### src/rtl/unified_memory_arbiter_if.sv
// Pipeline-side and RAM-side signals of the unified memory arbiter.
// slave is the arbiter's view; master is the environment (pipeline stages + RAM).
interface unified_memory_arbiter_if #(
  parameter int ADDR_W = 10
);
  logic              if_req;
  logic [31:0]       if_addr;
  logic [31:0]       if_rdata;
  logic              if_ready;
  logic              mem_read;
  logic              mem_write;
  logic [31:0]       mem_addr;
  logic [31:0]       mem_wdata;
  logic [31:0]       mem_rdata;
  logic              mem_ready;
  logic              stall_if;
  logic              stall_mem;
  logic              ram_en;
  logic              ram_we;
  logic [ADDR_W-1:0] ram_addr;
  logic [31:0]       ram_wdata;
  logic [31:0]       ram_rdata;

  modport slave (
    input  if_req, if_addr, mem_read, mem_write, mem_addr, mem_wdata, ram_rdata,
    output if_rdata, if_ready, mem_rdata, mem_ready, stall_if, stall_mem,
           ram_en, ram_we, ram_addr, ram_wdata
  );

  modport master (
    output if_req, if_addr, mem_read, mem_write, mem_addr, mem_wdata, ram_rdata,
    input  if_rdata, if_ready, mem_rdata, mem_ready, stall_if, stall_mem,
           ram_en, ram_we, ram_addr, ram_wdata
  );
endinterface

### src/rtl/unified_memory_arbiter.sv
// Shares one fixed-latency word RAM between the IF and MEM pipeline stages,
// one access in flight, with a bounded MEM run before IF is forced a grant.
module unified_memory_arbiter #(
  parameter int LATENCY     = 2,
  parameter int ADDR_W      = 10,
  parameter int MAX_MEM_RUN = 4
) (
  input logic                     clk,
  input logic                     rst_n,
  unified_memory_arbiter_if.slave bus
);
  localparam int unsigned RUN_W = $clog2(MAX_MEM_RUN + 1);
  localparam logic [RUN_W-1:0] RUN_MAX  = RUN_W'(MAX_MEM_RUN);
  localparam logic [3:0]       LAT_INIT = 4'(LATENCY);

  typedef enum logic [1:0] {IDLE, WAIT_IF, WAIT_MEM, RESP} state_t;

  state_t            state;
  logic [3:0]        lat_cnt;
  logic [RUN_W-1:0]  run_cnt;
  logic              acc_write;
  logic [31:0]       if_rdata_q;
  logic [31:0]       mem_rdata_q;
  logic              if_ready_q;
  logic              mem_ready_q;
  logic              ram_en_q;
  logic              ram_we_q;
  logic [ADDR_W-1:0] ram_addr_q;
  logic [31:0]       ram_wdata_q;

  logic mem_pend;
  logic grant_mem;
  logic unused_addr_bits;

  assign mem_pend  = bus.mem_read | bus.mem_write;
  assign grant_mem = mem_pend & ~(bus.if_req & (run_cnt == RUN_MAX));

  assign unused_addr_bits = ^{bus.if_addr[31:ADDR_W+2], bus.if_addr[1:0],
                              bus.mem_addr[31:ADDR_W+2], bus.mem_addr[1:0]};

  always_ff @(posedge clk or negedge rst_n) begin
    if (!rst_n) begin
      state       <= IDLE;
      lat_cnt     <= '0;
      run_cnt     <= '0;
      acc_write   <= 1'b0;
      if_rdata_q  <= '0;
      mem_rdata_q <= '0;
      if_ready_q  <= 1'b0;
      mem_ready_q <= 1'b0;
      ram_en_q    <= 1'b0;
      ram_we_q    <= 1'b0;
      ram_addr_q  <= '0;
      ram_wdata_q <= '0;
    end else begin
      ram_en_q <= 1'b0;
      ram_we_q <= 1'b0;
      case (state)
        IDLE: begin
          if (grant_mem) begin
            state       <= WAIT_MEM;
            ram_en_q    <= 1'b1;
            ram_we_q    <= bus.mem_write;
            acc_write   <= bus.mem_write;
            ram_addr_q  <= bus.mem_addr[ADDR_W+1:2];
            ram_wdata_q <= bus.mem_wdata;
            lat_cnt     <= LAT_INIT;
            if (run_cnt != RUN_MAX) run_cnt <= run_cnt + 1'b1;
          end else if (bus.if_req) begin
            state       <= WAIT_IF;
            ram_en_q    <= 1'b1;
            acc_write   <= 1'b0;
            ram_addr_q  <= bus.if_addr[ADDR_W+1:2];
            ram_wdata_q <= '0;
            lat_cnt     <= LAT_INIT;
            run_cnt     <= '0;
          end else begin
            run_cnt <= '0;
          end
        end
        WAIT_IF: begin
          lat_cnt <= lat_cnt - 1'b1;
          if (lat_cnt == 4'd1) begin
            if_rdata_q <= bus.ram_rdata;
            if_ready_q <= 1'b1;
            state      <= RESP;
          end
        end
        WAIT_MEM: begin
          lat_cnt <= lat_cnt - 1'b1;
          if (lat_cnt == 4'd1) begin
            if (!acc_write) mem_rdata_q <= bus.ram_rdata;
            mem_ready_q <= 1'b1;
            state       <= RESP;
          end
        end
        RESP: begin
          // Requests still high here are the ones being retired; IDLE re-evaluates next edge.
          if_ready_q  <= 1'b0;
          mem_ready_q <= 1'b0;
          state       <= IDLE;
        end
        default: state <= IDLE;
      endcase
    end
  end

  assign bus.if_rdata  = if_rdata_q;
  assign bus.mem_rdata = mem_rdata_q;
  assign bus.if_ready  = if_ready_q;
  assign bus.mem_ready = mem_ready_q;
  assign bus.ram_en    = ram_en_q;
  assign bus.ram_we    = ram_we_q;
  assign bus.ram_addr  = ram_addr_q;
  assign bus.ram_wdata = ram_wdata_q;

  assign bus.stall_mem = mem_pend & ~mem_ready_q;
  assign bus.stall_if  = (bus.if_req & ~if_ready_q) | bus.stall_mem;
endmodule
### src/flat_wrapper.sv
// flat-port wrapper written by rule: the top's interface ports become plain ports
module unified_memory_arbiter_flat 
#(
  parameter int LATENCY     = 2,
  parameter int ADDR_W      = 10,
  parameter int MAX_MEM_RUN = 4
)
  (clk, rst_n, bus_if_req, bus_if_addr, bus_mem_read, bus_mem_write, bus_mem_addr, bus_mem_wdata, bus_ram_rdata, bus_if_rdata, bus_if_ready, bus_mem_rdata, bus_mem_ready, bus_stall_if, bus_stall_mem, bus_ram_en, bus_ram_we, bus_ram_addr, bus_ram_wdata);
  unified_memory_arbiter_if #(.ADDR_W(ADDR_W)) bus_i ();
  input logic clk;
  input logic rst_n;
  input wire logic [$bits(bus_i.if_req)-1:0] bus_if_req;
  input wire logic [$bits(bus_i.if_addr)-1:0] bus_if_addr;
  input wire logic [$bits(bus_i.mem_read)-1:0] bus_mem_read;
  input wire logic [$bits(bus_i.mem_write)-1:0] bus_mem_write;
  input wire logic [$bits(bus_i.mem_addr)-1:0] bus_mem_addr;
  input wire logic [$bits(bus_i.mem_wdata)-1:0] bus_mem_wdata;
  input wire logic [$bits(bus_i.ram_rdata)-1:0] bus_ram_rdata;
  output wire logic [$bits(bus_i.if_rdata)-1:0] bus_if_rdata;
  output wire logic [$bits(bus_i.if_ready)-1:0] bus_if_ready;
  output wire logic [$bits(bus_i.mem_rdata)-1:0] bus_mem_rdata;
  output wire logic [$bits(bus_i.mem_ready)-1:0] bus_mem_ready;
  output wire logic [$bits(bus_i.stall_if)-1:0] bus_stall_if;
  output wire logic [$bits(bus_i.stall_mem)-1:0] bus_stall_mem;
  output wire logic [$bits(bus_i.ram_en)-1:0] bus_ram_en;
  output wire logic [$bits(bus_i.ram_we)-1:0] bus_ram_we;
  output wire logic [$bits(bus_i.ram_addr)-1:0] bus_ram_addr;
  output wire logic [$bits(bus_i.ram_wdata)-1:0] bus_ram_wdata;
  assign bus_i.if_req = bus_if_req;
  assign bus_i.if_addr = bus_if_addr;
  assign bus_i.mem_read = bus_mem_read;
  assign bus_i.mem_write = bus_mem_write;
  assign bus_i.mem_addr = bus_mem_addr;
  assign bus_i.mem_wdata = bus_mem_wdata;
  assign bus_i.ram_rdata = bus_ram_rdata;
  assign bus_if_rdata = bus_i.if_rdata;
  assign bus_if_ready = bus_i.if_ready;
  assign bus_mem_rdata = bus_i.mem_rdata;
  assign bus_mem_ready = bus_i.mem_ready;
  assign bus_stall_if = bus_i.stall_if;
  assign bus_stall_mem = bus_i.stall_mem;
  assign bus_ram_en = bus_i.ram_en;
  assign bus_ram_we = bus_i.ram_we;
  assign bus_ram_addr = bus_i.ram_addr;
  assign bus_ram_wdata = bus_i.ram_wdata;
  unified_memory_arbiter #(.LATENCY(LATENCY), .ADDR_W(ADDR_W), .MAX_MEM_RUN(MAX_MEM_RUN)) u_core (.clk(clk), .rst_n(rst_n), .bus(bus_i));
endmodule
### config.mk
export PLATFORM = ihp-sg13g2
export DESIGN_NAME = unified_memory_arbiter_flat
export DESIGN_NICKNAME = d
export VERILOG_FILES = /design/src/rtl/unified_memory_arbiter_if.sv /design/src/rtl/unified_memory_arbiter.sv /design/src/flat_wrapper.sv
export SDC_FILE = /design/constraint.sdc
export NUM_CORES = 1
export LEC_CHECK = 0
export BUFFER_PORTS_ARGS = -buffer_cell sg13g2_buf_2
export CORE_ASPECT_RATIO = 1.2
export CORE_UTILIZATION = 40
export CTS_BUF_LIST = sg13g2_buf_8
export CTS_CLUSTER_DIAMETER = 60
export DETAILED_ROUTE_END_ITERATION = 10
export PLACE_DENSITY = 0.72
export SLEW_MARGIN = 20
export SYNTH_ARGS = -nofsm -noshare
export SYNTH_HDL_FRONTEND = slang
export SYNTH_SLANG_ARGS = --single-unit
export TNS_END_PERCENT = 10
### constraint.sdc
create_clock -name clk -period 1.42 [get_ports clk]
set_input_delay 0.071 -clock clk [delete_from_list [all_inputs] [get_ports clk]]
set_output_delay 0.071 -clock clk [all_outputs]
set_load 0.02 [all_outputs]
Word level (Yosys, flattened, before mapping)
Index checks and enable logic that the tools add are counted.

word-level totals
  bits in registers = 120
  word-level logic and storage cells = 72
  input bits = 133
  output and inout bits = 112

operators by class
  bitwise gates (word level) = 10
  add/sub/neg operators = 2
  reduce and logical (&&, ||, !) cells = 14
  eq/ne operators = 11
  muxes and demuxes = 23

operators by type and width
  kind                                              number
  two-way mux 32 bit                                2
  two-way mux 10 bit                                2
  AND reduction 2 bit                               7
  two-way mux 1 bit                                 8
  two-way mux 4 bit                                 2
  case mux 4 bit (2 select lines)                   1
  nonzero test 2 bit                                4
  two-way mux 2 bit                                 3
  two-way mux 3 bit                                 2
  != test 2 x 1 -> 1 bit, second input constant     3
  case mux 2 bit (3 select lines)                   1
  AND 1 bit                                         4
  == test 2 bit, second input constant              2
  == test 4 x 1 -> 1 bit, second input constant     1
  NOT 1 bit                                         4
  case mux 1 bit (2 select lines)                   2
  subtractor 4 x 1 -> 4 bit, second input constant  1
  adder 3 x 1 -> 3 bit, second input constant       1
  == test 3 bit, second input constant              1
  != test 3 x 2 -> 1 bit, second input constant     1
  != test 3 bit, second input constant              1
  AND reduction 3 bit                               1
  == test 2 x 1 -> 1 bit, second input constant     1
  zero test 2 bit                                   1
  3 further kinds                                   4

Depth between registers and ports, before layout
Gate-level depths: netlist of the first run.

  word-level depth = 6
  gate-level depth with buffers = 9
  gate-level depth less buffers = 4

Worst setup path before layout of the first run
No wires, ideal clock.

  path kind = register -> register
  start point = register u_core.lat_cnt[0]
  end point = register u_core.if_rdata_q[10], in the netlist u_core.bus.if_rdata[10]
  arrival = 918 ps
  stages on the path, launching flop included = 7
  required time = 1301 ps
  buffers on the path = 2
  period minus slack after synthesis = 1037 ps
  setup time = 119 ps
  slack = 383 ps
  cells stage by stage = dfrbpq_1 -> inv_2 -> nor4_2 -> nand3_1 -> buf_4 -> buf_16 -> mux2_1

on the way
  longest elaborated chain between the ends = 2

RTL lines
  what                                  RTL line                      source
  start, declared                       unified_memory_arbiter.sv:19  logic [3:0] lat_cnt;
  start signal, assigned                unified_memory_arbiter.sv:82  lat_cnt <= lat_cnt - 1'b1;
  start signal, assigned                unified_memory_arbiter.sv:90  lat_cnt <= lat_cnt - 1'b1;
  == test 4 x 1 -> 1 bit                unified_memory_arbiter.sv:83  if (lat_cnt == 4'd1) begin
  AND reduction 2 bit (no source line)  n/a
  end signal, assigned                  unified_memory_arbiter.sv:84  if_rdata_q <= bus.ram_rdata;
  end, declared                         unified_memory_arbiter.sv:22  logic [31:0] if_rdata_q;

Every way passes these cells.
A chain may end at the register's enable or synchronous reset.

Worst setup path after layout of the first run
  start point = register u_core.state[0]
  end point = register u_core.ram_wdata_q[6], in the netlist u_core.bus.ram_wdata[6]

on the way
  longest elaborated chain between the ends = 2

RTL lines
  what                                  RTL line                      source
  start, declared                       unified_memory_arbiter.sv:18  state_t state;
  start signal, assigned                unified_memory_arbiter.sv:43  state <= IDLE;
  start signal, assigned                unified_memory_arbiter.sv:61  state <= WAIT_MEM;
  start signal, assigned                unified_memory_arbiter.sv:70  state <= WAIT_IF;
  zero test 2 bit                       unified_memory_arbiter.sv:58  case (state)
  AND reduction 2 bit (no source line)  n/a
  end signal, assigned                  unified_memory_arbiter.sv:66  ram_wdata_q <= bus.mem_wdata;
  end, declared                         unified_memory_arbiter.sv:29  logic [31:0] ram_wdata_q;

Every way passes these cells.

==> summary.md, run 1 <==
| Metric | Value |
|---|---|
| Result of the run | finished with violations |
| Failing checks | max-fanout violations |
| List of most frequent post-synthesis cells | sg13g2_dfrbpq_1 (120), sg13g2_mux2_1 (87), sg13g2_nor2b_1 (35) |
| Worst-case vdd ir drop | 12090 uV |
| Slew at the pin closest to its max-slew limit | 248.5 ps |
| Final routed wirelength across all metal layers | 21500 um |
| Post-Syn Nets | 489 |
| Worst setup skew after layout | 8.150 ps |
| Critical Path Sink Type | register |
| Post-synthesis instance total | 356 |
| Vias in the first global route | 4414 |
| Summed negative setup slack over all endpoints | 0 ps |
| Mux contribution to synthesized area | 17.18% |
| Top cells by area in the synthesized netlist | sg13g2_dfrbpq_1 (64%), sg13g2_mux2_1 (17%), sg13g2_a21o_1 (4.7%), sg13g2_nor2b_1 (3.5%), sg13g2_buf_8 (1.8%) |
| Fraction of the mapped netlist area in compound gates | 6.732% |
| Post-place setup slack | 35.44 ps |
| Die Footprint | 34850 sq um |
| Leakage power of the design | 699.9 nW |
| Worst setup path class | register to register |
| Rows | 43 |
| Most numerous cell in the Yosys netlist | sg13g2_dfrbpq_1 |
| Number of antenna repair diodes | 0 |
| Data required time at the worst endpoint | 1590 ps |
| Num ports | 245 |
| Clk Tree Root Cell | sg13g2_buf_8 |
| Final non-filler cell area | 13310 sq um |
| Share of synthesized area occupied by flip-flops and latches | 63.98% |
| GR Util All Layers | 8.290% |
| Power Dens Cells | 1156 nW/um^2 |
| TritonCTS Buffers | 49 |
| CTS H-tree depth | 5 |
| Critical path startpoint category | register |
| Worst Path Max Fanout | 8 |
| Total number of vias | 3984 |
| Clock input transition at the sequential cells of the worst setup and hold paths | 20 ps |
| Synth Register Bits | 120 |
| Worst setup margin | 123.9 ps |
| Initial antenna violation count | 0 |
| Normalized max-slew margin | 90.09% |
| Cell type contributing the most total cell area after synthesis | sg13g2_dfrbpq_1 |
| Most common flop cell mapped by yosys | sg13g2_dfrbpq_1 |
| Final-report max-slew violation count | 0 |
| Max frequency | 0.7716 GHz |
| Final nets | 845 |
| Area delta synth->final | 44.89% |
| Final clock period utilization by the worst path | 91.27% |
| Share of layout cells above drive strength 1 | 36.77% |
| Aggregate global routing overflow | 0 |
| Post-synthesis cell type count | 30 |
| GP Congestion | 0.5815 |
| Pins over their fanout limit | 1 |
| Number of input and output port buffers inserted | 200 |
| Ordered cell list for the critical path | or2_1, nor2_2, and2_1, buf_1, a21o_1 |
| Cell Area, Synth | 9188 sq um |
| Final critical path time including I/O delays and setup | 1296 ps |
| Number of well-tap cells placed | 0 |
| Clock tree from TritonCTS | done |
| Simple logic cell fraction of the synthesized area | 6.596% |
| Number of endpoints with negative hold slack in the final report | 0 |
| Slowest cell delay on critical path | 250 ps |
| Sinks on the clock net | 120 |
| Setup repair after global routing missed its margin | no |
| Vias per Instance | 5.549 |
| Maximum Capacitance Violations | 0 |
| Die height | 201.0 um |
| Core Area | 22390 sq um |
| Starting utilization of the core area | 41.03% |
| Arrival time at the worst endpoint | 1470 ps |
| TritonRoute pass-1 iters | 4 |
| Total power | 0.01539 W |
| Instance area at placement | 11040 sq um |
| Critical path depth | 5 |
| YS warnings | 1 |
| Global-route wire length before repair | 32320 um |
| Count of unresolved DRC violations after routing | 0 |
| Clock latency at the later pin of the worst-skew pair | 300 ps |
| Post-route antenna net violation count | 0 |
| Largest family of logic cells by synthesized area | multiplexers |
| Setup violations, final | 0 |
| CP max-delay cell | sg13g2_and2_1 |
| Area share of the largest cell type after synthesis | 63.98% |
| Filler-free cell count of the finished design | 718 |
| Total of cells resized after clock tree synthesis | 0 |
| Detailed placer's ending HPWL | 15170 um |
| Detailed Route Iter0 Violations | 129 |
| Synthesized-area fraction occupied by xor and xnor cells | 0.3160% |
| CP top delay family | simple AND/OR/NAND/NOR gates |
| Routed length per placed instance | 29.95 um |
| Number of placed instances, taps included | 594 |
| Horizontal extent of the die | 173.4 um |
| Class of the worst hold path | primary input to async pin |
| Register-to-Register Path Depth | 5 |
| Clock Tree Buf Depth | 3 |
| CP Buf/Inv Count | 1 |
| Pin count of the biggest net entering global routing | 17 |
| Post-synthesis average cell area | 25.81 sq um |
cells in the final DEF, fill, tap and decap left out:
| cell | netlist | layout |
|---|---|---|
| sg13g2_inv_2 | 1 | 1 |
| sg13g2_and2_1 | 1 | 1 |
| sg13g2_inv_1 | 5 | 13 |
| sg13g2_a21oi_1 | 7 | 7 |
| sg13g2_a21oi_2 | 1 | 1 |
| sg13g2_buf_8 | 7 | 49 |
| sg13g2_nor4_2 | 1 | 1 |
| sg13g2_xnor2_1 | 1 | 1 |
| sg13g2_buf_1 | 5 | 53 |
| sg13g2_nor2_2 | 1 | 1 |
| sg13g2_buf_4 | 6 | 3 |
| sg13g2_dfrbpq_1 | 120 | 120 |
| sg13g2_a21o_1 | 34 | 34 |
| sg13g2_xor2_1 | 1 | 1 |
| sg13g2_nand2b_1 | 4 | 4 |
| sg13g2_mux2_1 | 87 | 87 |
| sg13g2_nand2_1 | 4 | 4 |
| sg13g2_nand3b_1 | 1 | 1 |
| sg13g2_o21ai_1 | 4 | 4 |
| sg13g2_or2_1 | 2 | 2 |
| sg13g2_a221oi_1 | 2 | 2 |
| sg13g2_nor2_1 | 8 | 8 |
| sg13g2_a22oi_1 | 4 | 4 |
| sg13g2_nor4_1 | 2 | 2 |
| sg13g2_nand3_1 | 2 | 2 |
| sg13g2_nor3_1 | 4 | 4 |
| sg13g2_nor2b_1 | 35 | 35 |
| sg13g2_dlygate4sd3_1 | 0 | 65 |
| sg13g2_buf_2 | 2 | 207 |
| sg13g2_nor3_2 | 1 | 1 |
state kept, by name, summed over array words and instances, names as in the netlist, 2 cells and up:
signal and flops:
u_core.bus.if_rdata 32, u_core.bus.mem_rdata 32, u_core.bus.ram_wdata 32, u_core.bus.ram_addr 10, u_core.lat_cnt 4, u_core.run_cnt 3
u_core.state 2
cells by family (layout without fill, tap and decap cells):
kind of cell / count (synthesis) / in the layout
AOI/OAI and AO/OA: 52 / 52
and+or+nand+nor: 66 / 66
DFF: 120 / 120
buffers and inverters: 29 / 391
muxes: 87 / 87
xor gates and xnor gates: 2 / 2
metrics by stage:
step	hold slack (ps)	util, %
2_1_floorplan	159.9	-
3_3_place_gp	260.0	49.29
3_5_place_dp	261.5	49.29
4_1_cts	20.54	59.39
5_1_grt	14.87	59.45
6_report	19.11	59.45
worst register-to-register path, stage delays in order (launching register included):
cell and delay (ps):
sg13g2_dfrbpq_1 220, sg13g2_or2_1 190, sg13g2_nor2_2 140, sg13g2_and2_1 250, sg13g2_buf_1 220, sg13g2_a21o_1 150
area by class of cell:
class	count	area [sq um]
inverter	6	34.47
fill	1062	9079
clock buffer	49	1156
sequential	120	5879
timing repair buffer	328	3368
clock inverter	8	43.55
multi-input combinational	207	2832
report_power, final:
| group | switching [W] | internal, W | total, W |
|---|---|---|---|
| registers | 0.000571 | 0.00677 | 0.00734 |
| clock network | 0.00116 | 0.00253 | 0.00370 |
| logic | 0.00220 | 0.00215 | 0.00435 |
per-layer routing:
layer | wire, um | vias up | GRT usage, %
Metal5 | 1 | - | 0
Metal4 | 224 | 2 | 0.1337
Metal3 | 9600 | 44 | 12.98
Metal2 | 11670 | 1869 | 21.13
Metal1 | - | 2069 | -
timing repair:
action / 4_1_cts / 5_1_grt
setup buffers: 0 / 2
endpoints found under the setup margin: 0 / 8
endpoints found under the hold margin: 97 / 0
hold buffers: 65 / 0
worst paths after layout:
path	startpoint	endpoint	slack [ps]
min in group clk	bus_mem_addr[8]	u_core.bus.ram_addr[6]	60
max in group asynchronous	rst_n	u_core.bus.if_rdata[4]	830
setup / recovery	u_core.state[0]	u_core.bus.ram_wdata[6]	120
setup reg to reg	u_core.state[0]	u_core.bus.ram_wdata[6]	120
hold reg to reg	u_core.bus.if_ready	u_core.bus.if_ready	300
hold / removal	rst_n	u_core.bus.ram_addr[4]	20
Power figures use the tool's default switching activity.
==> run 2: changes to the inputs <==
- CELL_PAD_IN_SITES_DETAIL_PLACEMENT: not set -> 0
- CELL_PAD_IN_SITES_GLOBAL_PLACEMENT: not set -> 1
- PLACE_DENSITY: 0.72 -> 0.86
==> run 2 against run 1 <==
Effect of this change:
- total power shrank 0.40%
- count of clock-buffer cells in the layout unchanged
- die area is the same
- non-clock buffer count decreased by 7
- flip-flop and latch count is the same
- via count decreased by 2.2%
- worst hold slack gained 9.6 ps
- sequential share of layout area rose by 0.19 points
- the run still ends with max-fanout violations unresolved
==> summary.md, run 2 (synthesis gave the netlist of run 1 again) <==
| Metric | Value |
|---|---|
| Result of the run | finished with violations |
| Failing checks | max-fanout violations |
| Total number of vias | 3896 |
| Final nets | 838 |
| Data required time at the worst endpoint | 1600 ps |
| Worst Path Max Fanout | 8 |
| Commonest non-fill, non-tap cell in the layout | sg13g2_buf_2 |
| CP top delay family | buffers and inverters |
| Pins over their fanout limit | 1 |
| Vias in the first global route | 4336 |
| Max frequency | 0.7779 GHz |
| Worst-case vdd ir drop | 16370 uV |
| Number of antenna repair diodes | 0 |
| Critical path depth | 7 |
| Die Footprint | 34850 sq um |
| Detailed Route Iter0 Violations | 138 |
| Instance area at placement | 11000 sq um |
| CP Buf/Inv Count | 4 |
| Initial antenna violation count | 0 |
| Slew at the pin closest to its max-slew limit | 261.6 ps |
| Highest-count cells in the layout ignoring fill and taps | sg13g2_buf_2 (208), sg13g2_dfrbpq_1 (120), sg13g2_mux2_1 (87) |
| Pin count of the biggest net entering global routing | 17 |
| CP max-delay cell | sg13g2_dfrbpq_1 |
| Final critical path time including I/O delays and setup | 1286 ps |
| Detailed placer's ending HPWL | 15310 um |
| Class of the worst hold path | primary input to async pin |
| GR Util All Layers | 8.068% |
| TritonCTS Buffers | 49 |
| Die height | 201.0 um |
| Register-to-Register Path Depth | 7 |
| Total power | 0.01533 W |
| Ordered cell list for the critical path | inv_2, nor4_2, buf_1, nand3_1, buf_4, buf_1, mux2_1 |
| Summed negative setup slack over all endpoints | 0 ps |
| Critical path startpoint category | register |
| Num ports | 245 |
| Sinks on the clock net | 120 |
| Number of endpoints with negative hold slack in the final report | 0 |
| Core Area | 22390 sq um |
| TritonRoute pass-1 iters | 4 |
| Filler-free cell count of the finished design | 711 |
| Setup violations, final | 0 |
| Clock tree from TritonCTS | done |
| Reg2Reg Capture Point | u_core.bus.mem_rdata[2] |
| CP Launch Point | u_core.lat_cnt[0] |
| Slowest cell delay on critical path | 230 ps |
| Arrival time at the worst endpoint | 1460 ps |
| Final non-filler cell area | 13260 sq um |
| Starting utilization of the core area | 41.03% |
| Normalized max-slew margin | 89.57% |
| Clock input transition at the sequential cells of the worst setup and hold paths | 20 ps |
| Rows | 43 |
| GP Congestion | 0.5963 |
| Vias per Instance | 5.480 |
| Clock latency at the later pin of the worst-skew pair | 300 ps |
| Global-route wire length before repair | 31770 um |
| Final-report max-slew violation count | 0 |
| Number of placed instances, taps included | 589 |
| Clk Tree Root Cell | sg13g2_buf_8 |
| Worst reg-to-reg setup slack | 130 ps |
| Critical Path Sink Type | register |
| CTS H-tree depth | 5 |
| Leakage power of the design | 703.3 nW |
| Setup repair after global routing missed its margin | no |
| Share of layout cells above drive strength 1 | 37.13% |
| Clock Tree Buf Depth | 3 |
| Post-route antenna net violation count | 0 |
| Horizontal extent of the die | 173.4 um |
| Number of well-tap cells placed | 0 |
| Routed length per placed instance | 29.49 um |
| Area delta synth->final | 44.27% |
| Final clock period utilization by the worst path | 90.53% |
| Worst setup skew after layout | 6.097 ps |
| Count of unresolved DRC violations after routing | 0 |
| Final routed wirelength across all metal layers | 20970 um |
| Power Dens Cells | 1156 nW/um^2 |
| Number of input and output port buffers inserted | 200 |
| Most frequent cell on the critical path | sg13g2_buf_1 |
| Aggregate global routing overflow | 0 |
| Worst setup path class | register to register |
| R2R Path Start | u_core.lat_cnt[0] |
| Maximum Capacitance Violations | 0 |
run 2: cell types whose count changed in the layout (fill, tap and decap cells not counted), sizes merged:
cell	delta
buf	-7
run 2: layout make-up:
type / count / area, sq um
clock buffers: 49 / 1156
clock inverters: 8 / 43.55
fillers: 1076 / 9136
inverters: 6 / 34.47
multi-input cells: 207 / 2832
flip-flops and latches: 120 / 5879
repair buffers: 321 / 3311
run 2: worst max-delay path by stage:
stage | to | slack [ps]
finish | u_core.bus.mem_rdata[2] | 130
global route | u_core.bus.if_rdata[19] | 20
CTS | u_core.bus.if_rdata[20] | 70
detailed placement | u_core.bus.if_rdata[20] | 80
global placement | u_core.bus.if_rdata[14] | 90
floorplan | u_core.bus.if_rdata[10] | 380
run 2: metrics by stage:
step | hold WS [ps] | utilization, % | worst slack (ps)
3_5_place_dp | 260.2 | 49.10 | 81.97
4_1_cts | 30.28 | 59.20 | 70.24
5_1_grt | 31.24 | 59.20 | 23.71
3_3_place_gp | 259.4 | 49.10 | 86.85
2_1_floorplan | 159.9 | - | 383.0
6_report | 28.75 | 59.20 | 134.4
run 2: repair_timing:
item | 4_1_cts | 5_1_grt
hold endpoints to repair | 97 | 0
hold buffers | 65 | 0
resized for setup | 0 | 0
setup buffers | 0 | 0
run 2: power breakdown:
part / switching [W] / internal (W)
Clock: 0.00113 / 0.00253
Sequential: 0.000569 / 0.00677
Combinational: 0.00218 / 0.00215
run 2: metal layers:
layer / up-vias / track usage [%] / routed length [um] / share of wire, %
Metal5: - / 0 / 0 / 0
Metal2: 1808 / 21.06 / 11580 / 55
Metal4: 0 / 0.04010 / 228 / 1.1
Metal1: 2049 / - / - / -
Metal3: 39 / 12.33 / 9152 / 44
==> run 3: changes to the inputs <==
- ABC_AREA: not set -> 1
- CORE_MARGIN: not set -> 22
- CORE_UTILIZATION: 40 -> 38
- PLACE_DENSITY: 0.86 -> 0.87
==> run 3 against run 2 <==
Effect of this change:
- the run still ends with max-fanout violations unresolved
- final area rose by 3.2%
- combinational power fell by 4%
- critical path type unchanged
- total power down 1.1%
- global-route usage decreased by 0.21 points
- die area is 15% higher
- routed wire length grew 12%
- worst hold slack lost 0.77 ps
- first-iteration DRC count increased by 50%
- synthesized cell count is 54% higher
==> summary.md, run 3 <==
| Metric | Value |
|---|---|
| TritonCTS Buffers | 49 |
| Total of cells resized after clock tree synthesis | 0 |
| Post-route antenna net violation count | 0 |
| Post-Syn Nets | 682 |
| Global-route wire length before repair | 34980 um |
| Highest-count cells in the layout ignoring fill and taps | sg13g2_buf_2 (207), sg13g2_nand2_1 (173), sg13g2_dfrbpq_1 (120) |
| Die height | 215.1 um |
| Pin count of the biggest net entering global routing | 17 |
| Hold-fix buffers at CTS | 66 |
| Routed length per placed instance | 25.51 um |
| Ordered cell list for the critical path | nor2_2, nand3_1, inv_2, nand2_1, buf_4, buf_4, buf_1, o21ai_1 |
| Number of placed instances, taps included | 798 |
| Synth Register Bits | 120 |
| Normalized max-slew margin | 90.53% |
| Detailed placer's ending HPWL | 17590 um |
| Starting utilization of the core area | 38.38% |
| Failing checks | max-fanout violations |
| Vias per Instance | 5.180 |
| Number of well-tap cells placed | 0 |
| Critical Path Sink Type | register |
| YS warnings | 1 |
| Setup Fix Bufs, Post-CTS | 0 |
| Area delta synth->final | 47.55% |
| Detailed Route Iter0 Violations | 207 |
| Maximum Capacitance Violations | 0 |
| Post-synthesis average cell area | 16.89 sq um |
| Vias in the first global route | 5031 |
| Final routed wirelength across all metal layers | 23500 um |
| Pins over their fanout limit | 1 |
| GP Congestion | 0.5778 |
| Number of endpoints with negative hold slack in the final report | 0 |
| Class of the worst hold path | primary input to register |
| Setup violations, final | 0 |
| CP top delay family | buffers and inverters |
| Worst setup path class | register to register |
| Power Dens Cells | 1108 nW/um^2 |
| Aggregate global routing overflow | 0 |
| Initial antenna violation count | 0 |
| Clock input transition at the sequential cells of the worst setup and hold paths | 20 ps |
| Register area | 5879 sq um |
| Share of synthesized area occupied by flip-flops and latches | 63.38% |
| Final-layout fill cell count | 1261 |
| Cell Area, Synth | 9275 sq um |
| Share of layout cells above drive strength 1 | 28.99% |
| Critical path startpoint category | register |
| Core occupancy in the finished layout | 56.63% |
| Arrival time at the worst endpoint | 1380 ps |
| Post-synthesis cell type count | 19 |
| GR Util All Layers | 7.856% |
| Most frequent cell on the critical path | sg13g2_buf_4 |
| Result of the run | finished with violations |
| Post-synthesis instance total | 549 |
| CP Buf/Inv Count | 4 |
| Slew at the pin closest to its max-slew limit | 237.6 ps |
| CP max-delay cell | sg13g2_dfrbpq_1 |
| Data required time at the worst endpoint | 1580 ps |
| List of most frequent post-synthesis cells | sg13g2_nand2_1 (173), sg13g2_dfrbpq_1 (120), sg13g2_o21ai_1 (102) |
| Final clock period utilization by the worst path | 85.96% |
| TritonRoute pass-1 iters | 6 |
| Slowest cell delay on critical path | 190 ps |
| Leakage power of the design | 775.2 nW |
| Clock latency at the later pin of the worst-skew pair | 300 ps |
| Most common flop cell mapped by yosys | sg13g2_dfrbpq_1 |
| Final nets | 1048 |
| Setup repair after global routing missed its margin | no |
| Top cells by area in the synthesized netlist | sg13g2_dfrbpq_1 (63%), sg13g2_nand2_1 (14%), sg13g2_o21ai_1 (10%), sg13g2_inv_1 (3.8%), sg13g2_nand3_1 (2.6%) |
| Cell type contributing the most total cell area after synthesis | sg13g2_dfrbpq_1 |
| Final-report max-slew violation count | 0 |
| Core Area | 24170 sq um |
| Routed length on Metal3 | 11100 um |
| Multi-input logic area | 2714 sq um |
| Clock tree from TritonCTS | done |
| Clk Tree Root Cell | sg13g2_buf_8 |
| Worst Path Max Fanout | 8 |
| Final hold slack | 27.97 ps |
| Max frequency | 0.8192 GHz |
| Filler-free cell count of the finished design | 921 |
| Clock Tree Buf Depth | 3 |
| Commonest non-fill, non-tap cell in the layout | sg13g2_buf_2 |
| Rows | 45 |
| Worst setup skew after layout | 7.881 ps |
| CTS H-tree depth | 5 |
| Worst-case vdd ir drop | 11040 uV |
| Horizontal extent of the die | 186.6 um |
| Most numerous cell in the Yosys netlist | sg13g2_nand2_1 |
| Number of input and output port buffers inserted | 200 |
| Num ports | 245 |
| Number of antenna repair diodes | 0 |
| Final critical path time including I/O delays and setup | 1221 ps |
| Wire length on Metal4 | 310 um |
| Total number of vias | 4771 |
| Count of unresolved DRC violations after routing | 0 |
| DRT Metal2 WL | 12080 um |
| Summed negative setup slack over all endpoints | 0 ps |
| Die Footprint | 40150 sq um |
| Total power | 0.01516 W |
| Sinks on the clock net | 120 |
| Area share of the largest cell type after synthesis | 63.38% |
run 3: final cells by class:
cell class / instances / share of cell area (%)
multi-input combinational: 333 / 19.83
clock buffer: 49 / 8.445
sequential: 120 / 42.95
clock inverter: 8 / 0.3182
inverter: 67 / 2.691
timing repair buffer: 344 / 25.76
run 3: logic make-up after synthesis:
kind of cell,count (synthesis),synth area share [%]
XOR/XNOR,2,0.3130
AND/OR/NAND/NOR,222,18.25
buffers and inverters,96,7.355
flip-flops,120,63.38
AO/OA/AOI/OAI,109,10.70
run 3: per-layer routing:
layer   GRT usage, %  vias up  part of all wire [%]
Metal5             0        -                     0
Metal3         13.30       56                    47
Metal2         18.69     2141                    51
Metal4             0        0                   1.3
Metal1             -     2574                     -
run 3: stage by stage:
stage / cell area, sq um / setup WS, ps
after detailed placement: 11410 / 177.9
after global placement: 11400 / 228.3
after global routing: 13690 / 56.38
final: 13690 / 199.3
after CTS: 13690 / 169.8
after floorplan: 9275 / 529.4
run 3: path summary, 6_finish.rpt:
| check | to | slack (ps) | start | cells after the start |
|---|---|---|---|---|
| max | u_core.bus.if_rdata[31] | 200 | u_core.lat_cnt[1] | 8 |
| min | u_core.bus.ram_addr[4] | 30 | bus_if_addr[6] | 5 |
| max reg2reg | u_core.bus.if_rdata[31] | 200 | u_core.lat_cnt[1] | 8 |
| min reg2reg | u_core.bus.mem_rdata[25] | 290 | u_core.bus.mem_rdata[25] | 2 |
| max in group asynchronous | u_core.bus.ram_wdata[0] | 510 | rst_n | 4 |
| min in group asynchronous | u_core.bus.mem_rdata[10] | 380 | rst_n | 2 |
run 3: worst register-to-register path: stages (launching register included):
cell	delay (ps)
sg13g2_dfrbpq_1	190
sg13g2_nor2_2	80
sg13g2_nand3_1	90
sg13g2_inv_2	70
sg13g2_nand2_1	180
sg13g2_buf_4	160
sg13g2_buf_4	90
sg13g2_buf_1	130
sg13g2_o21ai_1	100
run 3: power breakdown:
group	internal [W]	switching, W	total, W
registers	0.00677	0.000551	0.00732
clock network	0.00253	0.00116	0.00369
logic	0.00165	0.00250	0.00415
